==> src/rtl/edge_sync.sv <==
// Two-flop synchronizer plus history flop for an asynchronous input.
// Produces a one-clock pulse on each synchronized rising edge.
module edge_sync (
   input  logic clk,
   input  logic rst_n,
   input  logic din,
   output logic rise
);

   logic s1_r;
   logic s2_r;
   logic s3_r;

   // Metastability chain followed by the history flop used for edge detection
   always_ff @(posedge clk or negedge rst_n) begin
      if (!rst_n) begin
         s1_r <= 1'b0;
         s2_r <= 1'b0;
         s3_r <= 1'b0;
      end else begin
         s1_r <= din;
         s2_r <= s1_r;
         s3_r <= s2_r;
      end
   end

   assign rise = s2_r & ~s3_r;

endmodule

==> src/rtl/freq_meter.sv <==
// Frequency meter: counts synchronized rising edges of sig_in over a fixed
// gate window of GATE_CYCLES clocks and publishes the result once per window.
module freq_meter #(
   parameter int unsigned CLK_FREQ = 32'd50_000_000,
   parameter int unsigned GATE_MS  = 32'd1000,
   parameter int unsigned CNT_W    = 32'd32
) (
   input  logic             clk,
   input  logic             rst_n,
   input  logic             enable,
   input  logic             sig_in,
   output logic [CNT_W-1:0] count,
   output logic             count_valid,
   output logic             overflow,
   output logic             busy
);

   typedef enum logic {
      IDLE    = 1'b0,
      MEASURE = 1'b1
   } state_t;

   localparam int unsigned      GATE_CYCLES = (CLK_FREQ / 32'd1000) * GATE_MS;
   localparam logic [31:0]      GATE_LAST   = 32'(GATE_CYCLES - 32'd1);
   localparam logic [CNT_W-1:0] CNT_ONE     = {{(CNT_W-1){1'b0}}, 1'b1};
   localparam logic [CNT_W-1:0] CNT_ALL1    = {CNT_W{1'b1}};

   state_t             state_r, state_s;
   logic [31:0]        gate_cnt_r, gate_cnt_s;
   logic [CNT_W-1:0]   edge_cnt_r, edge_cnt_s;
   logic               win_ovf_r, win_ovf_s;
   logic [CNT_W-1:0]   count_r, count_s;
   logic               count_valid_r, count_valid_s;
   logic               overflow_r, overflow_s;
   logic               rise_s;
   logic [CNT_W-1:0]   edge_next_s;
   logic               ovf_hit_s;

   edge_sync u_edge_sync (
      .clk   (clk),
      .rst_n (rst_n),
      .din   (sig_in),
      .rise  (rise_s)
   );

   // Saturating edge count including this cycle's edge, so the terminal cycle can publish it
   always_comb begin
      edge_next_s = edge_cnt_r;
      ovf_hit_s   = 1'b0;
      if (rise_s) begin
         if (edge_cnt_r == CNT_ALL1) begin
            ovf_hit_s = 1'b1;
         end else begin
            edge_next_s = edge_cnt_r + CNT_ONE;
         end
      end else begin
         edge_next_s = edge_cnt_r;
      end
   end

   // Next-state and next-value logic for the gate window controller
   always_comb begin
      state_s       = state_r;
      gate_cnt_s    = gate_cnt_r;
      edge_cnt_s    = edge_cnt_r;
      win_ovf_s     = win_ovf_r;
      count_s       = count_r;
      count_valid_s = 1'b0;
      overflow_s    = overflow_r;
      case (state_r)
         IDLE: begin
            gate_cnt_s = 32'd0;
            edge_cnt_s = {CNT_W{1'b0}};
            win_ovf_s  = 1'b0;
            if (enable) begin
               state_s = MEASURE;
            end else begin
               state_s = IDLE;
            end
         end
         MEASURE: begin
            if (gate_cnt_r == GATE_LAST) begin
               // Publish even if enable just dropped; the window is complete
               count_s       = edge_next_s;
               count_valid_s = 1'b1;
               overflow_s    = overflow_r | win_ovf_r | ovf_hit_s;
               gate_cnt_s    = 32'd0;
               edge_cnt_s    = {CNT_W{1'b0}};
               win_ovf_s     = 1'b0;
               if (enable) begin
                  state_s = MEASURE;
               end else begin
                  state_s = IDLE;
               end
            end else if (!enable) begin
               state_s    = IDLE;
               gate_cnt_s = 32'd0;
               edge_cnt_s = {CNT_W{1'b0}};
               win_ovf_s  = 1'b0;
            end else begin
               gate_cnt_s = gate_cnt_r + 32'd1;
               edge_cnt_s = edge_next_s;
               win_ovf_s  = win_ovf_r | ovf_hit_s;
            end
         end
         default: begin
            state_s    = IDLE;
            gate_cnt_s = 32'd0;
            edge_cnt_s = {CNT_W{1'b0}};
            win_ovf_s  = 1'b0;
         end
      endcase
   end

   // State and datapath registers
   always_ff @(posedge clk or negedge rst_n) begin
      if (!rst_n) begin
         state_r       <= IDLE;
         gate_cnt_r    <= 32'd0;
         edge_cnt_r    <= {CNT_W{1'b0}};
         win_ovf_r     <= 1'b0;
         count_r       <= {CNT_W{1'b0}};
         count_valid_r <= 1'b0;
         overflow_r    <= 1'b0;
      end else begin
         state_r       <= state_s;
         gate_cnt_r    <= gate_cnt_s;
         edge_cnt_r    <= edge_cnt_s;
         win_ovf_r     <= win_ovf_s;
         count_r       <= count_s;
         count_valid_r <= count_valid_s;
         overflow_r    <= overflow_s;
      end
   end

   assign count       = count_r;
   assign count_valid = count_valid_r;
   assign overflow    = overflow_r;
   assign busy        = (state_r == MEASURE);

endmodule

==> config.mk <==
export PLATFORM = ihp-sg13g2
export DESIGN_NAME = freq_meter
export DESIGN_NICKNAME = d
export VERILOG_FILES = /design/src/rtl/edge_sync.sv /design/src/rtl/freq_meter.sv
export SDC_FILE = /design/constraint.sdc
export NUM_CORES = 1
export LEC_CHECK = 0
export BUFFER_PORTS_ARGS = -buffer_cell sg13g2_buf_2
export CAP_MARGIN = 25
export CORE_ASPECT_RATIO = 1.5
export CORE_MARGIN = 24
export CORE_UTILIZATION = 59
export CTS_BUF_LIST = sg13g2_buf_16
export CTS_CLUSTER_DIAMETER = 50
export CTS_CLUSTER_SIZE = 7
export DETAILED_ROUTE_END_ITERATION = 16
export PLACE_DENSITY_LB_ADDON = 0.1
export RECOVER_POWER = 100
export SETUP_SLACK_MARGIN = 0.3
export SLEW_MARGIN = 20
export SYNTH_ARGS = -nofsm -noshare
export SYNTH_HDL_FRONTEND = slang
export SYNTH_SLANG_ARGS = --single-unit
export TNS_END_PERCENT = 100
==> constraint.sdc <==
create_clock -name clk -period 1.9 [get_ports clk]
set_input_delay 0.095 -clock clk [delete_from_list [all_inputs] [get_ports clk]]
set_output_delay 0.095 -clock clk [all_outputs]
set_load 0.005 [all_outputs]
Word-level counts from Yosys, hierarchy flattened
Cells that the tools add are included.
W data, S select, Z words.
Storage, ports and cells
  ROM bits: 0
  word-level logic and storage cells: 37
  latch bits: 0
  register bits: 103
  bits in writable memories: 0
  memories kept: 0
Operators by class
  bitwise gates (word level): 6
  div/mod/pow operators: 0
  shift operators: 0
  $mul: 0
  add/subtract/negate cells: 2
  reductions and logical operators: 1
  $lt $le $gt $ge: 0
  muxes and demuxes: 16
  equal/unequal tests: 2
Operator list (number)
  $mux W32: 6
  $pmux W32 S2: 2
  $add A32 B1 Y32 const B: 2
  $eq A32 B26 Y1 const B: 1
  $eq A32 B32 Y1 const B: 1
  $mux W1: 7
  $or A1 B1 Y1: 3
  $not A1 Y1: 2
  $pmux W1 S2: 1
  $reduce_and A2 Y1: 1
  $and A1 B1 Y1: 1

Longest topological paths before layout
Gate-level depths: netlist of the first run.
  word-level depth: 7
  gate-level depth with buffers: 8
  mapped depth without buffers: 5

Hierarchy
From an unflattened synthesis of the first run, not the netlist that was laid out.
Unflattened totals
  cell total of the unflattened synthesis: 524
  area, all modules: 9091.8 µm²
Modules (own cells, without submodules)
  freq_meter: cells each 520, area an instance 8932.1 µm², times used 1, seq. area each 4898.9 µm²
  edge_sync: cells each 4, area an instance 159.7 µm², times used 1, seq. area each 147.0 µm²

Worst setup path before layout of the first run
OpenSTA, ideal clock, no wires.
  kind: register to register
  start: register edge_cnt_r[0]
  end: register count_r[4], in the netlist count[4]
  stages on the path, launching flop included: 9
  clock period less this slack: 1.376 ns
  setup time: 0.130 ns
  setup slack: 0.524 ns
  path buffers: 3
  arrival: 1.246 ns
  cells stage by stage: dfrbpq_1 -> nand3b_1 -> buf_8 -> or4_1 -> buf_4 -> nor4_2 -> buf_8 -> nor2_2 -> o21ai_1
On the way
  word-level cells in the longest chain between the ends: 3
RTL lines
  start, declared: line freq_meter.sv:30  | logic [CNT_W-1:0] edge_cnt_r, edge_cnt_s;
  start signal, assigned: line freq_meter.sv:120  | edge_cnt_r <= {CNT_W{1'b0}};
  start signal, assigned: line freq_meter.sv:128  | edge_cnt_r <= edge_cnt_s;
  $add A32 B1 Y32 / $eq A32 B32 Y1 (equally long branches): line freq_meter.sv:54, freq_meter.sv:51
  $mux W32 (*): line freq_meter.sv:51  | if (edge_cnt_r == CNT_ALL1) begin
  $mux W32 (*): line freq_meter.sv:50  | if (rise_s) begin
  end signal, assigned: line freq_meter.sv:122  | count_r <= {CNT_W{1'b0}};
  end signal, assigned: line freq_meter.sv:130  | count_r <= count_s;
  end, declared: line freq_meter.sv:32  | logic [CNT_W-1:0] count_r, count_s;
Mark *: on every way between the ends. The rest lies on a longest branch, timed or not.
A chain may end at the register's enable or synchronous reset.

Final worst setup path of the first run
  start: register gate_cnt_r[2]
  end: register count_r[15], in the netlist count[15]
On the way
  word-level cells in the longest chain between the ends: 2
RTL lines
  start, declared: line freq_meter.sv:29  | logic [31:0] gate_cnt_r, gate_cnt_s;
  start signal, assigned: line freq_meter.sv:127  | gate_cnt_r <= gate_cnt_s;
  $eq A32 B26 Y1: line freq_meter.sv:82  | if (gate_cnt_r == GATE_LAST) begin
  $reduce_and A2 Y1 (no source line)
No other way between the ends.

==> impl_metrics.sql, run 1 <==
INSERT INTO impl_metrics (metric_group, metric, value, unit) VALUES
('timing', 'setup_total_negative_slack', '0', 'ps'),
('timing', 'fin_worst_skew', '9.510', 'ps'),
('layout', 'layout-drive-gt1-share', '0.07426', ''),
('grt', 'grt_antenna_before_repair', '0', ''),
('timing', 'worst_pin_slew', '333.7', 'ps'),
('critical_path', 'startpoint', 'gate_cnt_r[2]$_DFF_PN0_', ''),
('layout', 'fillers', '709', ''),
('clock_tree', 'clkLatencyLatePin', '220', 'ps'),
('timing', 'finalWorstPathRequiredPeriod', '1592', 'ps'),
('layout', 'final_design_area_no_fill', '10470', 'um2'),
('yosys', 'synth.yosys.seq_area_share', '0.5449', ''),
('grt', 'all_layer_global_routing_usage', '0.07501', ''),
('pwr', 'static-leakage-power', '346.6', 'nW'),
('grt', 'via_count_of_the_first_global_routing_pass', '3828', ''),
('placed_design', 'post_dp_hpwl', '11960', 'um'),
('timing', 'grt_setup_unrepaired', 'no', ''),
('floorplan', 'chipWidth', '150.3', 'um'),
('layout', 'antenna-diode-count', '0', ''),
('grt', 'grt_overflow', '0', ''),
('clock_tree', 'cts.htree.levels', '4', ''),
('floorplan', 'floorplan.rows', '39', ''),
('placed_design', 'gpl.final_weighted_congestion', '0.4866', ''),
('yosys', 'synth_seq_cells', '103', ''),
('clock_tree', 'clock_sinks', '103', ''),
('timing', 'timing.final.max_slew_violations', '0', ''),
('layout', 'multiInputGateArea', '3671', 'um2'),
('timing', 'timing.final.crit_share', '0.8380', ''),
('layout', 'final_common_cell', 'sg13g2_dfrbpq_1', ''),
('critical_path', 'timing.critical_path.to_type', 'register', ''),
('yosys', 'postSynthNetCount', '519', ''),
('yosys', 'synth.distinct_cells', '37', ''),
('critical_path', 'worst_setup_path_class', 'reg -> reg', ''),
('clock_tree', 'tritoncts.num_buffers', '17', ''),
('routing', 'dr.first_iter.drc_count', '284', ''),
('layout', 'nets', '603', ''),
('timing', 'finalSetupViolations', '0', ''),
('grt', 'grt_start_max_net_pins', '17', ''),
('flow_run', 'cap_viol_max_count', '0', ''),
('critical_path', 'critical_path_peak_fanout', '7', ''),
('floorplan', 'floorplan.core_area', '15070', 'um2'),
('floorplan', 'io_pins', '39', ''),
('run_status', 'violations', 'fanout limit', ''),
('floorplan', 'num_tap_cells', '0', ''),
('pwr', 'worst_ir_drop_vdd', '5.146', 'mV'),
('timing', 'achievable-frequency', '0.6280', 'GHz'),
('critical_path', 'timing.reg2reg.worst_path_depth', '6', ''),
('pwr', 'power.density_cell_area', '472.9', 'nW/um2'),
('layout', 'area_growth', '13.01', '%'),
('routing', 'route.detailed.drc', '0', ''),
('placed_design', 'placedInstanceArea', '9584', 'um2'),
('timing', 'fin_hold_ws', '171.4', 'ps'),
('hold_path', 'hold_class', 'in -> async', ''),
('yosys', 'synthFlopType', 'sg13g2_dfrbpq_1', ''),
('clock_tree', 'cts_tree', 'done', ''),
('routing', 'vias_per_cell', '6.571', ''),
('yosys', 'number_of_warnings_issued_by_yosys', '1', ''),
('clock_tree', 'clockRootBuffer', 'sg13g2_buf_16', ''),
('run_status', 'status', 'finished, violations left', ''),
('critical_path', 'reg2reg_to', 'count[15]$_DFFE_PN0P_', ''),
('timing', 'finalHoldViolations', '0', ''),
('routing', 'wl_per_cell', '26.11', 'um'),
('layout', 'sequential_cell_area', '5046', 'um2'),
('floorplan', 'floorplan.die_area', '30280', 'um2'),
('routing', 'detail_route.wirelength', '15820', 'um'),
('layout', 'final_cell_mix', 'sg13g2_dfrbpq_1 (103), sg13g2_buf_1 (91), sg13g2_nor2_1 (55)', ''),
('critical_path', 'r2r_slack', '310', 'ps'),
('clock_tree', 'clk_path_buf_depth', '2', ''),
('yosys', 'mappedNetlistArea', '9261', 'um2'),
('routing', 'firstDrtPassIters', '4', ''),
('routing', 'vias', '3982', ''),
('critical_path', 'cp.required', '1980', 'ps'),
('placed_design', 'port-buffer-count', '38', ''),
('timing', 'drv_fanout', '1', ''),
('routing', 'postRouteAntennaNets', '0', ''),
('critical_path', 'start_kind', 'register', ''),
('critical_path', 'crit-reg2reg-launch', 'gate_cnt_r[2]$_DFF_PN0_', ''),
('critical_path', 'timing.critical_path.arrival', '1670', 'ps'),
('yosys', 'post_synthesis_area_per_instance', '17.98', 'um2'),
('timing', 'relSlewSlack', '0.8669', ''),
('floorplan', 'initial_core_util', '0.6144', ''),
('clock_tree', 'clkSlewWorstSetupHoldPaths', '30', 'ps'),
('yosys', 'netlist_instances', '515', ''),
('grt', 'first_pass_grt_wire_length', '25240', 'um'),
('floorplan', 'die_h', '201.4', 'um');
cells by family after synthesis:
family / after synthesis / share of synthesized area
AND/OR/NAND/NOR: 245 / 0.2506
XOR/XNOR: 38 / 0.05956
AO/OA/AOI/OAI: 62 / 0.06580
buffers and inverters: 56 / 0.05760
multiplexers: 11 / 0.02155
flip-flops: 103 / 0.5449
area by class of cell:
type | instances | share of cell area
Sequential cell | 103 | 0.4821
Clock buffer | 17 | 0.07368
Timing Repair Buffer | 103 | 0.07923
Clock inverter | 9 | 0.004681
Multi-Input combinational cell | 356 | 0.3507
Inverter | 18 | 0.009535
per-stage QoR:
| step | power [mW] | instances | utilization | setup WS (ps) |
|---|---|---|---|---|
| 6_report | 4.950 | 606 | 0.6944 | 307.7 |
| 5_1_grt | 5.057 | 606 | 0.6944 | 152.6 |
| 4_1_cts | 4.974 | 601 | 0.6981 | 305.3 |
| 3_5_place_dp | 3.036 | 564 | 0.6358 | 139.5 |
| 3_3_place_gp | 3.034 | 564 | 0.6358 | 241.3 |
| 2_1_floorplan | 2.989 | 515 | - | 523.9 |
state kept, by name, indices dropped and copies added (netlist names):
signal and count:
count 32, edge_cnt_r 32, gate_cnt_r 32, busy 1, count_valid 1, overflow 1
u_edge_sync.s1_r 1, u_edge_sync.s2_r 1, u_edge_sync.s3_r 1, win_ovf_r 1
synth_stat cells (13+ instances only):
library cell	number	area [um2]
sg13g2_a21oi_1	19	172.4
sg13g2_xnor2_1	15	217.7
sg13g2_dfrbpq_1	103	5046
sg13g2_o21ai_1	27	244.9
sg13g2_nand3_1	25	226.8
sg13g2_and4_1	13	188.7
sg13g2_nand2_1	45	326.6
sg13g2_inv_1	17	92.53
sg13g2_buf_1	13	94.35
sg13g2_and2_1	14	127.0
sg13g2_nor2_1	53	384.7
sg13g2_nor4_1	15	163.3
sg13g2_nand4_1	24	261.3
sg13g2_xor2_1	23	333.8
metal layers:
layer	wire length (um)	global-route usage	up-vias
Metal3	5827	0.09613	116
Metal4	807	0	0
Metal5	0	0	-
Metal2	9186	0.2181	1825
Metal1	-	-	2041
worst max-delay path, stage by stage (launching register included):
cell	delay, ps
sg13g2_dfrbpq_1	210
sg13g2_and4_1	270
sg13g2_nand2_1	180
sg13g2_nor4_2	220
sg13g2_nand2_1	310
sg13g2_buf_4	170
sg13g2_a22oi_1	90
how the worst max path moves through the flow:
| stage | endpoint | slack [ps] |
|---|---|---|
| after global routing | count[15]$_DFFE_PN0P_ | 150 |
| after CTS | count[15]$_DFFE_PN0P_ | 310 |
| final | count[15]$_DFFE_PN0P_ | 310 |
| after detailed placement | count[5]$_DFFE_PN0P_ | 140 |
| after global placement | count[6]$_DFFE_PN0P_ | 240 |
| after floorplan | count[4]$_DFFE_PN0P_ | 520 |
what timing repair did:
action / 4_1_cts / 5_1_grt
pin swaps: 3 / 3
gates resized for setup: 2 / 5
setup buffers: 9 / 5
endpoints found under the hold margin: 2 / 0
endpoints found under the setup margin: 49 / 71
hold buffers: 2 / 0
where the power goes:
group | switching [mW] | internal [mW]
clock network | 0.632 | 1.30
registers | 0.00421 | 2.94
logic | 0.0498 | 0.0191
No activity file was read; power rests on OpenSTA's default activity.
==> inputs of run 2 (changes only) <==
==> constraint.sdc (replaced) <==
create_clock -name clk -period 1.6 [get_ports clk]
set_input_delay 0.08 -clock clk [delete_from_list [all_inputs] [get_ports clk]]
set_output_delay 0.08 -clock clk [all_outputs]
set_load 0.005 [all_outputs]
==> run 2 against run 1 <==
The flow still finishes with violations (fanout limit). Final cell count rose by 8.6%. Die area did not move. Critical path depth rose by 4. Fmax rose by 7.2%. First-iteration DRC count fell by 4.6%. Via count rose by 6.3%. Global-route usage rose by 0.21 points. Utilization rose by 5.9 points. Sequential share of layout area fell by 3.5 points.
==> impl_metrics.sql, run 2 (synthesis results as in run 1) <==
INSERT INTO impl_metrics (metric_group, metric, value, unit) VALUES
('critical_path', 'critical_path.max_stage_delay', '230', 'ps'),
('grt', 'grt_overflow', '0', ''),
('timing', 'drv_fanout', '1', ''),
('hold_path', 'worst_hold_startpoint', 'u_edge_sync.s1_r$_DFF_PN0_', ''),
('timing', 'worst_pin_slew', '258.2', 'ps'),
('clock_tree', 'clockRootBuffer', 'sg13g2_buf_16', ''),
('clock_tree', 'clock_sinks', '103', ''),
('layout', 'sequential_cell_area', '5080', 'um2'),
('critical_path', 'cp_top_family', 'simple AND/OR/NAND/NOR gates', ''),
('clock_tree', 'cts_tree', 'done', ''),
('critical_path', 'crit-reg2reg-launch', 'edge_cnt_r[9]$_DFF_PN0_', ''),
('timing', 'finalHoldViolations', '0', ''),
('layout', 'final_cell_mix', 'sg13g2_buf_1 (114), sg13g2_dfrbpq_1 (84), sg13g2_nor2_1 (47)', ''),
('critical_path', 'worstPathBufferInverterCount', '5', ''),
('floorplan', 'chipWidth', '150.3', 'um'),
('clock_tree', 'clkSlewWorstSetupHoldPaths', '30', 'ps'),
('layout', 'antenna-diode-count', '0', ''),
('timing', 'setup_total_negative_slack', '0', 'ps'),
('routing', 'metal3_wirelength', '6046', 'um'),
('pwr', 'static-leakage-power', '314.7', 'nW'),
('floorplan', 'floorplan.rows', '39', ''),
('floorplan', 'floorplan.die_area', '30280', 'um2'),
('layout', 'nets', '649', ''),
('layout', 'multiInputGateArea', '3839', 'um2'),
('layout', 'final_common_cell', 'sg13g2_buf_1', ''),
('floorplan', 'initial_core_util', '0.6144', ''),
('grt', 'groute.layer.metal3.usage', '0.09625', ''),
('timing', 'fin_hold_ws', '201.1', 'ps'),
('timing', 'worst_slack', '114.5', 'ps'),
('hold_path', 'hold_path_stages', '0', ''),
('floorplan', 'floorplan.core_area', '15070', 'um2'),
('routing', 'wl_per_cell', '26.44', 'um'),
('run_status', 'status', 'finished, violations left', ''),
('layout', 'fillers', '628', ''),
('pwr', 'power.density_cell_area', '522.3', 'nW/um2'),
('routing', 'route.detailed.drc', '0', ''),
('hold_path', 'min_to', 'u_edge_sync.s2_r$_DFF_PN0_', ''),
('timing', 'relSlewSlack', '0.8970', ''),
('floorplan', 'num_tap_cells', '0', ''),
('hold_path', 'hold_class', 'reg -> reg', ''),
('floorplan', 'die_h', '201.4', 'um'),
('critical_path', 'timing.critical_path.arrival', '1580', 'ps'),
('grt', 'all_layer_global_routing_usage', '0.07708', ''),
('placed_design', 'post_dp_hpwl', '12090', 'um'),
('floorplan', 'io_pins', '39', ''),
('placed_design', 'detailedPlace.worstSlack', '100.4', 'ps'),
('clock_tree', 'tritoncts.num_buffers', '17', ''),
('grt', 'metal2_usage', '0.2253', ''),
('clock_tree', 'cts.htree.levels', '4', ''),
('grt', 'grt_start_max_net_pins', '17', ''),
('critical_path', 'worst_setup_path_class', 'reg -> reg', ''),
('timing', 'achievable-frequency', '0.6732', 'GHz'),
('timing', 'fin_worst_skew', '7.799', 'ps'),
('grt', 'gr-usage-metal4', '0.002139', ''),
('routing', 'metal4_length', '807', 'um'),
('timing', 'timing.final.crit_share', '0.9285', ''),
('timing', 'timing.final.max_slew_violations', '0', ''),
('clock_tree', 'clkLatencyLatePin', '220', 'ps'),
('routing', 'wirelength_metal2', '10540', 'um'),
('critical_path', 'critical-path-slowest-cell', 'sg13g2_or4_1', ''),
('critical_path', 'crit_path_cells', 'nand4_1 -> buf_1 -> or4_1 -> nor4_2 -> buf_8 -> buf_1 -> buf_8 -> a21oi_1 -> buf_1 -> nor2_1', ''),
('layout', 'layout-drive-gt1-share', '0.1793', ''),
('layout', 'area_growth', '22.57', '%'),
('routing', 'postRouteAntennaNets', '0', ''),
('critical_path', 'timing.reg2reg.worst_path_depth', '10', ''),
('grt', 'grt_antenna_before_repair', '0', ''),
('critical_path', 'timing.critical_path.to_type', 'register', ''),
('routing', 'dr.first_iter.drc_count', '271', ''),
('routing', 'firstDrtPassIters', '4', ''),
('placed_design', 'port-buffer-count', '38', ''),
('flow_run', 'cap_viol_max_count', '0', ''),
('clock_tree', 'clk_path_buf_depth', '2', ''),
('run_status', 'violations', 'fanout limit', ''),
('layout', 'utilization', '0.7531', ''),
('critical_path', 'r2r_slack', '110', 'ps'),
('routing', 'vias_per_cell', '6.435', ''),
('critical_path', 'critical_path_peak_fanout', '5', ''),
('routing', 'vias', '4234', ''),
('grt', 'via_count_of_the_first_global_routing_pass', '3990', ''),
('placed_design', 'gpl.final_weighted_congestion', '0.4824', ''),
('timing', 'finalWorstPathRequiredPeriod', '1486', 'ps'),
('critical_path', 'cp.required', '1700', 'ps'),
('timing', 'finalSetupViolations', '0', ''),
('grt', 'first_pass_grt_wire_length', '25980', 'um'),
('critical_path', 'start_kind', 'register', ''),
('timing', 'grt_setup_unrepaired', 'yes', ''),
('critical_path', 'critPathMostFrequentCell', 'sg13g2_buf_1', ''),
('pwr', 'worst_ir_drop_vdd', '8.011', 'mV'),
('routing', 'detail_route.wirelength', '17400', 'um'),
('critical_path', 'reg2reg_to', 'edge_cnt_r[1]$_DFF_PN0_', ''),
('grt', 'grt.busiest_layer', 'Metal2', '');
## run 2: stage by stage
stage,power (mW),cell area (um2),cells
2_1_floorplan,3.550,9284,515
4_1_cts,5.940,11020,640
5_1_grt,6.051,11350,658
3_3_place_gp,3.605,9700,577
3_5_place_dp,3.607,9700,577
6_report,5.928,11350,658
## run 2: worst max-delay path by stage
stage                                  from                        to  slack, ps  depth (start not counted)
floorplan           edge_cnt_r[0]$_DFF_PN0_      count[4]$_DFFE_PN0P_        270                          8
detailed placement  edge_cnt_r[6]$_DFF_PN0_      count[5]$_DFFE_PN0P_        100                          6
finish              edge_cnt_r[9]$_DFF_PN0_   edge_cnt_r[1]$_DFF_PN0_        110                         10
CTS                 edge_cnt_r[9]$_DFF_PN0_      count[1]$_DFFE_PN0P_        180                          8
global route        edge_cnt_r[6]$_DFF_PN0_     count[30]$_DFFE_PN0P_          3                          9
global placement    edge_cnt_r[6]$_DFF_PN0_  edge_cnt_r[19]$_DFF_PN0_        170                          8
## run 2: final cells by class
cell class | instances | area share
Inverter | 18 | 0.008792
Clock inverter | 15 | 0.007193
Sequential cell | 103 | 0.4476
Multi-Input combinational cell | 356 | 0.3382
Clock buffer | 17 | 0.06793
Timing Repair Buffer | 149 | 0.1303
## run 2: worst reg2reg max path: cells and delay by family, from the launching register on
family / cells / stage delay, ps
AO/OA/AOI/OAI: 1 / 40
buffers and inverters: 5 / 520
flip-flops: 1 / 190
AND/OR/NAND/NOR: 4 / 610
## run 2: report_power, final
group	internal, mW	switching, mW
logic	0.0397	0.0643
clock network	1.56	0.764
registers	3.49	0.00496
total	5.09	0.834
## run 2: what timing repair did
item / CTS / global route
pin swaps: 29 / 56
setup buffers: 29 / 18
hold endpoints to repair: 2 / 0
hold buffers: 2 / 0
resized for setup: 42 / 82
endpoints found under the setup margin: 83 / 85
## run 2: metal layers
layer,part of all wire,up-vias
Metal5,0.00011,-
Metal4,0.046,2
Metal3,0.35,147
Metal2,0.61,1947
Metal1,-,2138
==> inputs of run 3 (changes only) <==
--- a/config.mk
+++ b/config.mk
@@ -14,7 +14,7 @@
 export CTS_CLUSTER_DIAMETER = 50
 export CTS_CLUSTER_SIZE = 7
 export DETAILED_ROUTE_END_ITERATION = 16
-export PLACE_DENSITY_LB_ADDON = 0.1
+export PLACE_DENSITY = 0.9
 export RECOVER_POWER = 100
 export SETUP_SLACK_MARGIN = 0.3
 export SLEW_MARGIN = 20
==> run 3 against run 2 <==
The flow still finishes with violations (fanout limit). Routed wire length increased by 33%. Critical path depth decreased by 2. Design area increased by 5.2%. Sequential cell count unchanged. Count of clock-buffer cells in the layout unchanged. Highest routed layer unchanged.
==> impl_metrics.sql, run 3 (synthesis results as in run 1) <==
INSERT INTO impl_metrics (metric_group, metric, value, unit) VALUES
('clock_tree', 'cts.htree.levels', '4', ''),
('routing', 'wirelength_metal2', '12340', 'um'),
('timing', 'timing.final.crit_share', '0.9665', ''),
('routing', 'route.detailed.drc', '0', ''),
('clock_tree', 'cts_tree', 'done', ''),
('grt', 'first_pass_grt_wire_length', '30330', 'um'),
('placed_design', 'gpl.final_weighted_congestion', '0.4970', ''),
('timing', 'timing.final.max_slew_violations', '0', ''),
('critical_path', 'startpoint', 'u_edge_sync.s2_r$_DFF_PN0_', ''),
('routing', 'detail_route.wirelength', '23190', 'um'),
('layout', 'utilization', '0.7922', ''),
('pwr', 'power.density_cell_area', '500.6', 'nW/um2'),
('clock_tree', 'clkSlewWorstSetupHoldPaths', '30', 'ps'),
('clock_tree', 'tritoncts.num_buffers', '17', ''),
('flow_run', 'cap_viol_max_count', '0', ''),
('routing', 'wl_per_cell', '33.03', 'um'),
('timing', 'finalWorstPathRequiredPeriod', '1546', 'ps'),
('floorplan', 'floorplan.die_area', '30280', 'um2'),
('grt', 'grt_antenna_before_repair', '0', ''),
('routing', 'vias', '5063', ''),
('placed_design', 'placedInstanceArea', '9723', 'um2'),
('layout', 'area_growth', '28.94', '%'),
('critical_path', 'r2r_slack', '50', 'ps'),
('clock_tree', 'clk_path_buf_depth', '2', ''),
('pwr', 'static-leakage-power', '300.1', 'nW'),
('routing', 'dr.first_iter.drc_count', '431', ''),
('layout', 'layout-drive-gt1-share', '0.2393', ''),
('floorplan', 'floorplan.rows', '39', ''),
('routing', 'postRouteAntennaNets', '0', ''),
('clock_tree', 'clkLatencyLatePin', '220', 'ps'),
('layout', 'final_cell_mix', 'sg13g2_buf_1 (144), sg13g2_dfrbpq_1 (75), sg13g2_nand2_1 (43)', ''),
('grt', 'via_count_of_the_first_global_routing_pass', '4362', ''),
('pwr', 'worst_ir_drop_vdd', '12.20', 'mV'),
('timing', 'worst_pin_slew', '280.9', 'ps'),
('timing', 'relSlewSlack', '0.8880', ''),
('critical_path', 'critical_path_peak_fanout', '8', ''),
('pwr', 'power.net_switching', '871.6', 'uW'),
('floorplan', 'initial_core_util', '0.6144', ''),
('layout', 'final_common_cell', 'sg13g2_buf_1', ''),
('timing', 'fin_hold_ws', '190.3', 'ps'),
('critical_path', 'timing.critical_path.to_type', 'register', ''),
('placed_design', 'detailedPlace.worstSlack', '115.8', 'ps'),
('layout', 'nets', '693', ''),
('routing', 'metal4_length', '3075', 'um'),
('run_status', 'violations', 'fanout limit', ''),
('floorplan', 'chipWidth', '150.3', 'um'),
('timing', 'achievable-frequency', '0.6467', 'GHz'),
('layout', 'final_design_area_no_fill', '11940', 'um2'),
('pwr', 'seq_power_share', '0.585', ''),
('pwr', 'share_clk_of_total_power', '0.393', ''),
('timing', 'setup_total_negative_slack', '0', 'ps'),
('floorplan', 'floorplan.core_area', '15070', 'um2'),
('critical_path', 'cp.required', '1680', 'ps'),
('layout', 'post_layout_nonfiller_instances', '702', ''),
('grt', 'grt_overflow', '0', ''),
('timing', 'finalHoldViolations', '0', ''),
('grt', 'all_layer_global_routing_usage', '0.08984', ''),
('timing', 'fin_worst_skew', '10.19', 'ps'),
('placed_design', 'post_dp_hpwl', '12530', 'um'),
('run_status', 'status', 'finished, violations left', ''),
('critical_path', 'crit-reg2reg-launch', 'u_edge_sync.s2_r$_DFF_PN0_', ''),
('layout', 'fillers', '529', ''),
('timing', 'drv_fanout', '1', ''),
('placed_design', 'port-buffer-count', '38', ''),
('placed_design', 'dp.cells', '577', ''),
('routing', 'topRoutingLayerUsed', 'Metal5', ''),
('critical_path', 'timing.critical_path.arrival', '1630', 'ps'),
('critical_path', 'worst_setup_path_class', 'reg -> reg', ''),
('pwr', 'comb_power_share', '0.021', ''),
('routing', 'vias_per_cell', '7.212', ''),
('pwr', 'design_power_total', '5.978', 'mW'),
('layout', 'antenna-diode-count', '0', ''),
('floorplan', 'num_tap_cells', '0', ''),
('routing', 'metal3_wirelength', '7741', 'um'),
('critical_path', 'reg2reg_to', 'count[23]$_DFFE_PN0P_', ''),
('timing', 'finalSetupViolations', '0', ''),
('pwr', 'p_sw_frac', '0.1458', ''),
('clock_tree', 'clock_sinks', '103', ''),
('hold_path', 'hold_class', 'in -> async', ''),
('pwr', 'p_int', '5.106', 'mW'),
('floorplan', 'io_pins', '39', ''),
('floorplan', 'die_h', '201.4', 'um'),
('timing', 'worst_slack', '53.62', 'ps'),
('grt', 'grt_start_max_net_pins', '17', ''),
('routing', 'firstDrtPassIters', '5', ''),
('timing', 'grt_setup_unrepaired', 'yes', ''),
('clock_tree', 'clockRootBuffer', 'sg13g2_buf_16', ''),
('critical_path', 'start_kind', 'register', ''),
('critical_path', 'timing.reg2reg.worst_path_depth', '8', '');
run 3: cell types whose count changed in the layout (fill, tap and decap cells not counted), moves of 3 or more:
cell	delta
sg13g2_a21oi_1	-4
sg13g2_a21oi_2	+4
sg13g2_and4_1	-3
sg13g2_and4_2	+3
sg13g2_buf_1	+30
sg13g2_buf_2	+7
sg13g2_buf_8	+4
sg13g2_dfrbpq_1	-9
sg13g2_dfrbpq_2	+9
sg13g2_nor2_1	-15
sg13g2_nor2_2	+15
run 3: critical path, stage by stage, from the launching register on:
cell and delay, ps:
sg13g2_dfrbpq_1 200, sg13g2_nand3b_1 130, sg13g2_buf_4 120, sg13g2_buf_2 80
sg13g2_nor4_2 180, sg13g2_buf_4 180, sg13g2_nand4_1 190, sg13g2_xor2_1 200
sg13g2_a22oi_1 120
run 3: layer usage:
| metal | vias to the layer above | track usage |
|---|---|---|
| Metal1 | 2217 | - |
| Metal2 | 2408 | 0.2666 |
| Metal3 | 433 | 0.1044 |
| Metal4 | 5 | 0.008555 |
| Metal5 | - | 0 |
run 3: how the worst max path moves through the flow:
stage,to,slack [ps],cells past startpoint
final,count[23]$_DFFE_PN0P_,50,8
after CTS,count[28]$_DFFE_PN0P_,220,7
after floorplan,count[4]$_DFFE_PN0P_,270,8
after global routing,count[26]$_DFFE_PN0P_,-80,8
after global placement,count[28]$_DFFE_PN0P_,170,6
after detailed placement,count[25]$_DFFE_PN0P_,120,5
run 3: power groups by stage:
stage	clock network (mW)	logic [mW]	registers [mW]
after floorplan	0	0.0234	3.53
after CTS	2.35	0.0963	3.50
after detailed placement	0	0.0881	3.53
after global routing	2.44	0.136	3.50
final	2.35	0.128	3.50
after global placement	0	0.0839	3.52
run 3: repair_timing:
action                                  in CTS  in global routing
pin swaps                                   50                 42
gates resized for setup                     61                 78
endpoints found under the hold margin        2                  0
hold buffers                                 2                  0
endpoints found under the setup margin      85                 87
setup buffers                               51                 40
run 3: area by class of cell:
class	count	area, um2	share of cell area
multi-input combinational	356	3963	0.3319
inverter	18	99.79	0.008357
clock buffer	17	771.1	0.06458
clock inverter	15	81.65	0.006838
timing repair buffer	193	1929	0.1615
sequential	103	5097	0.4268
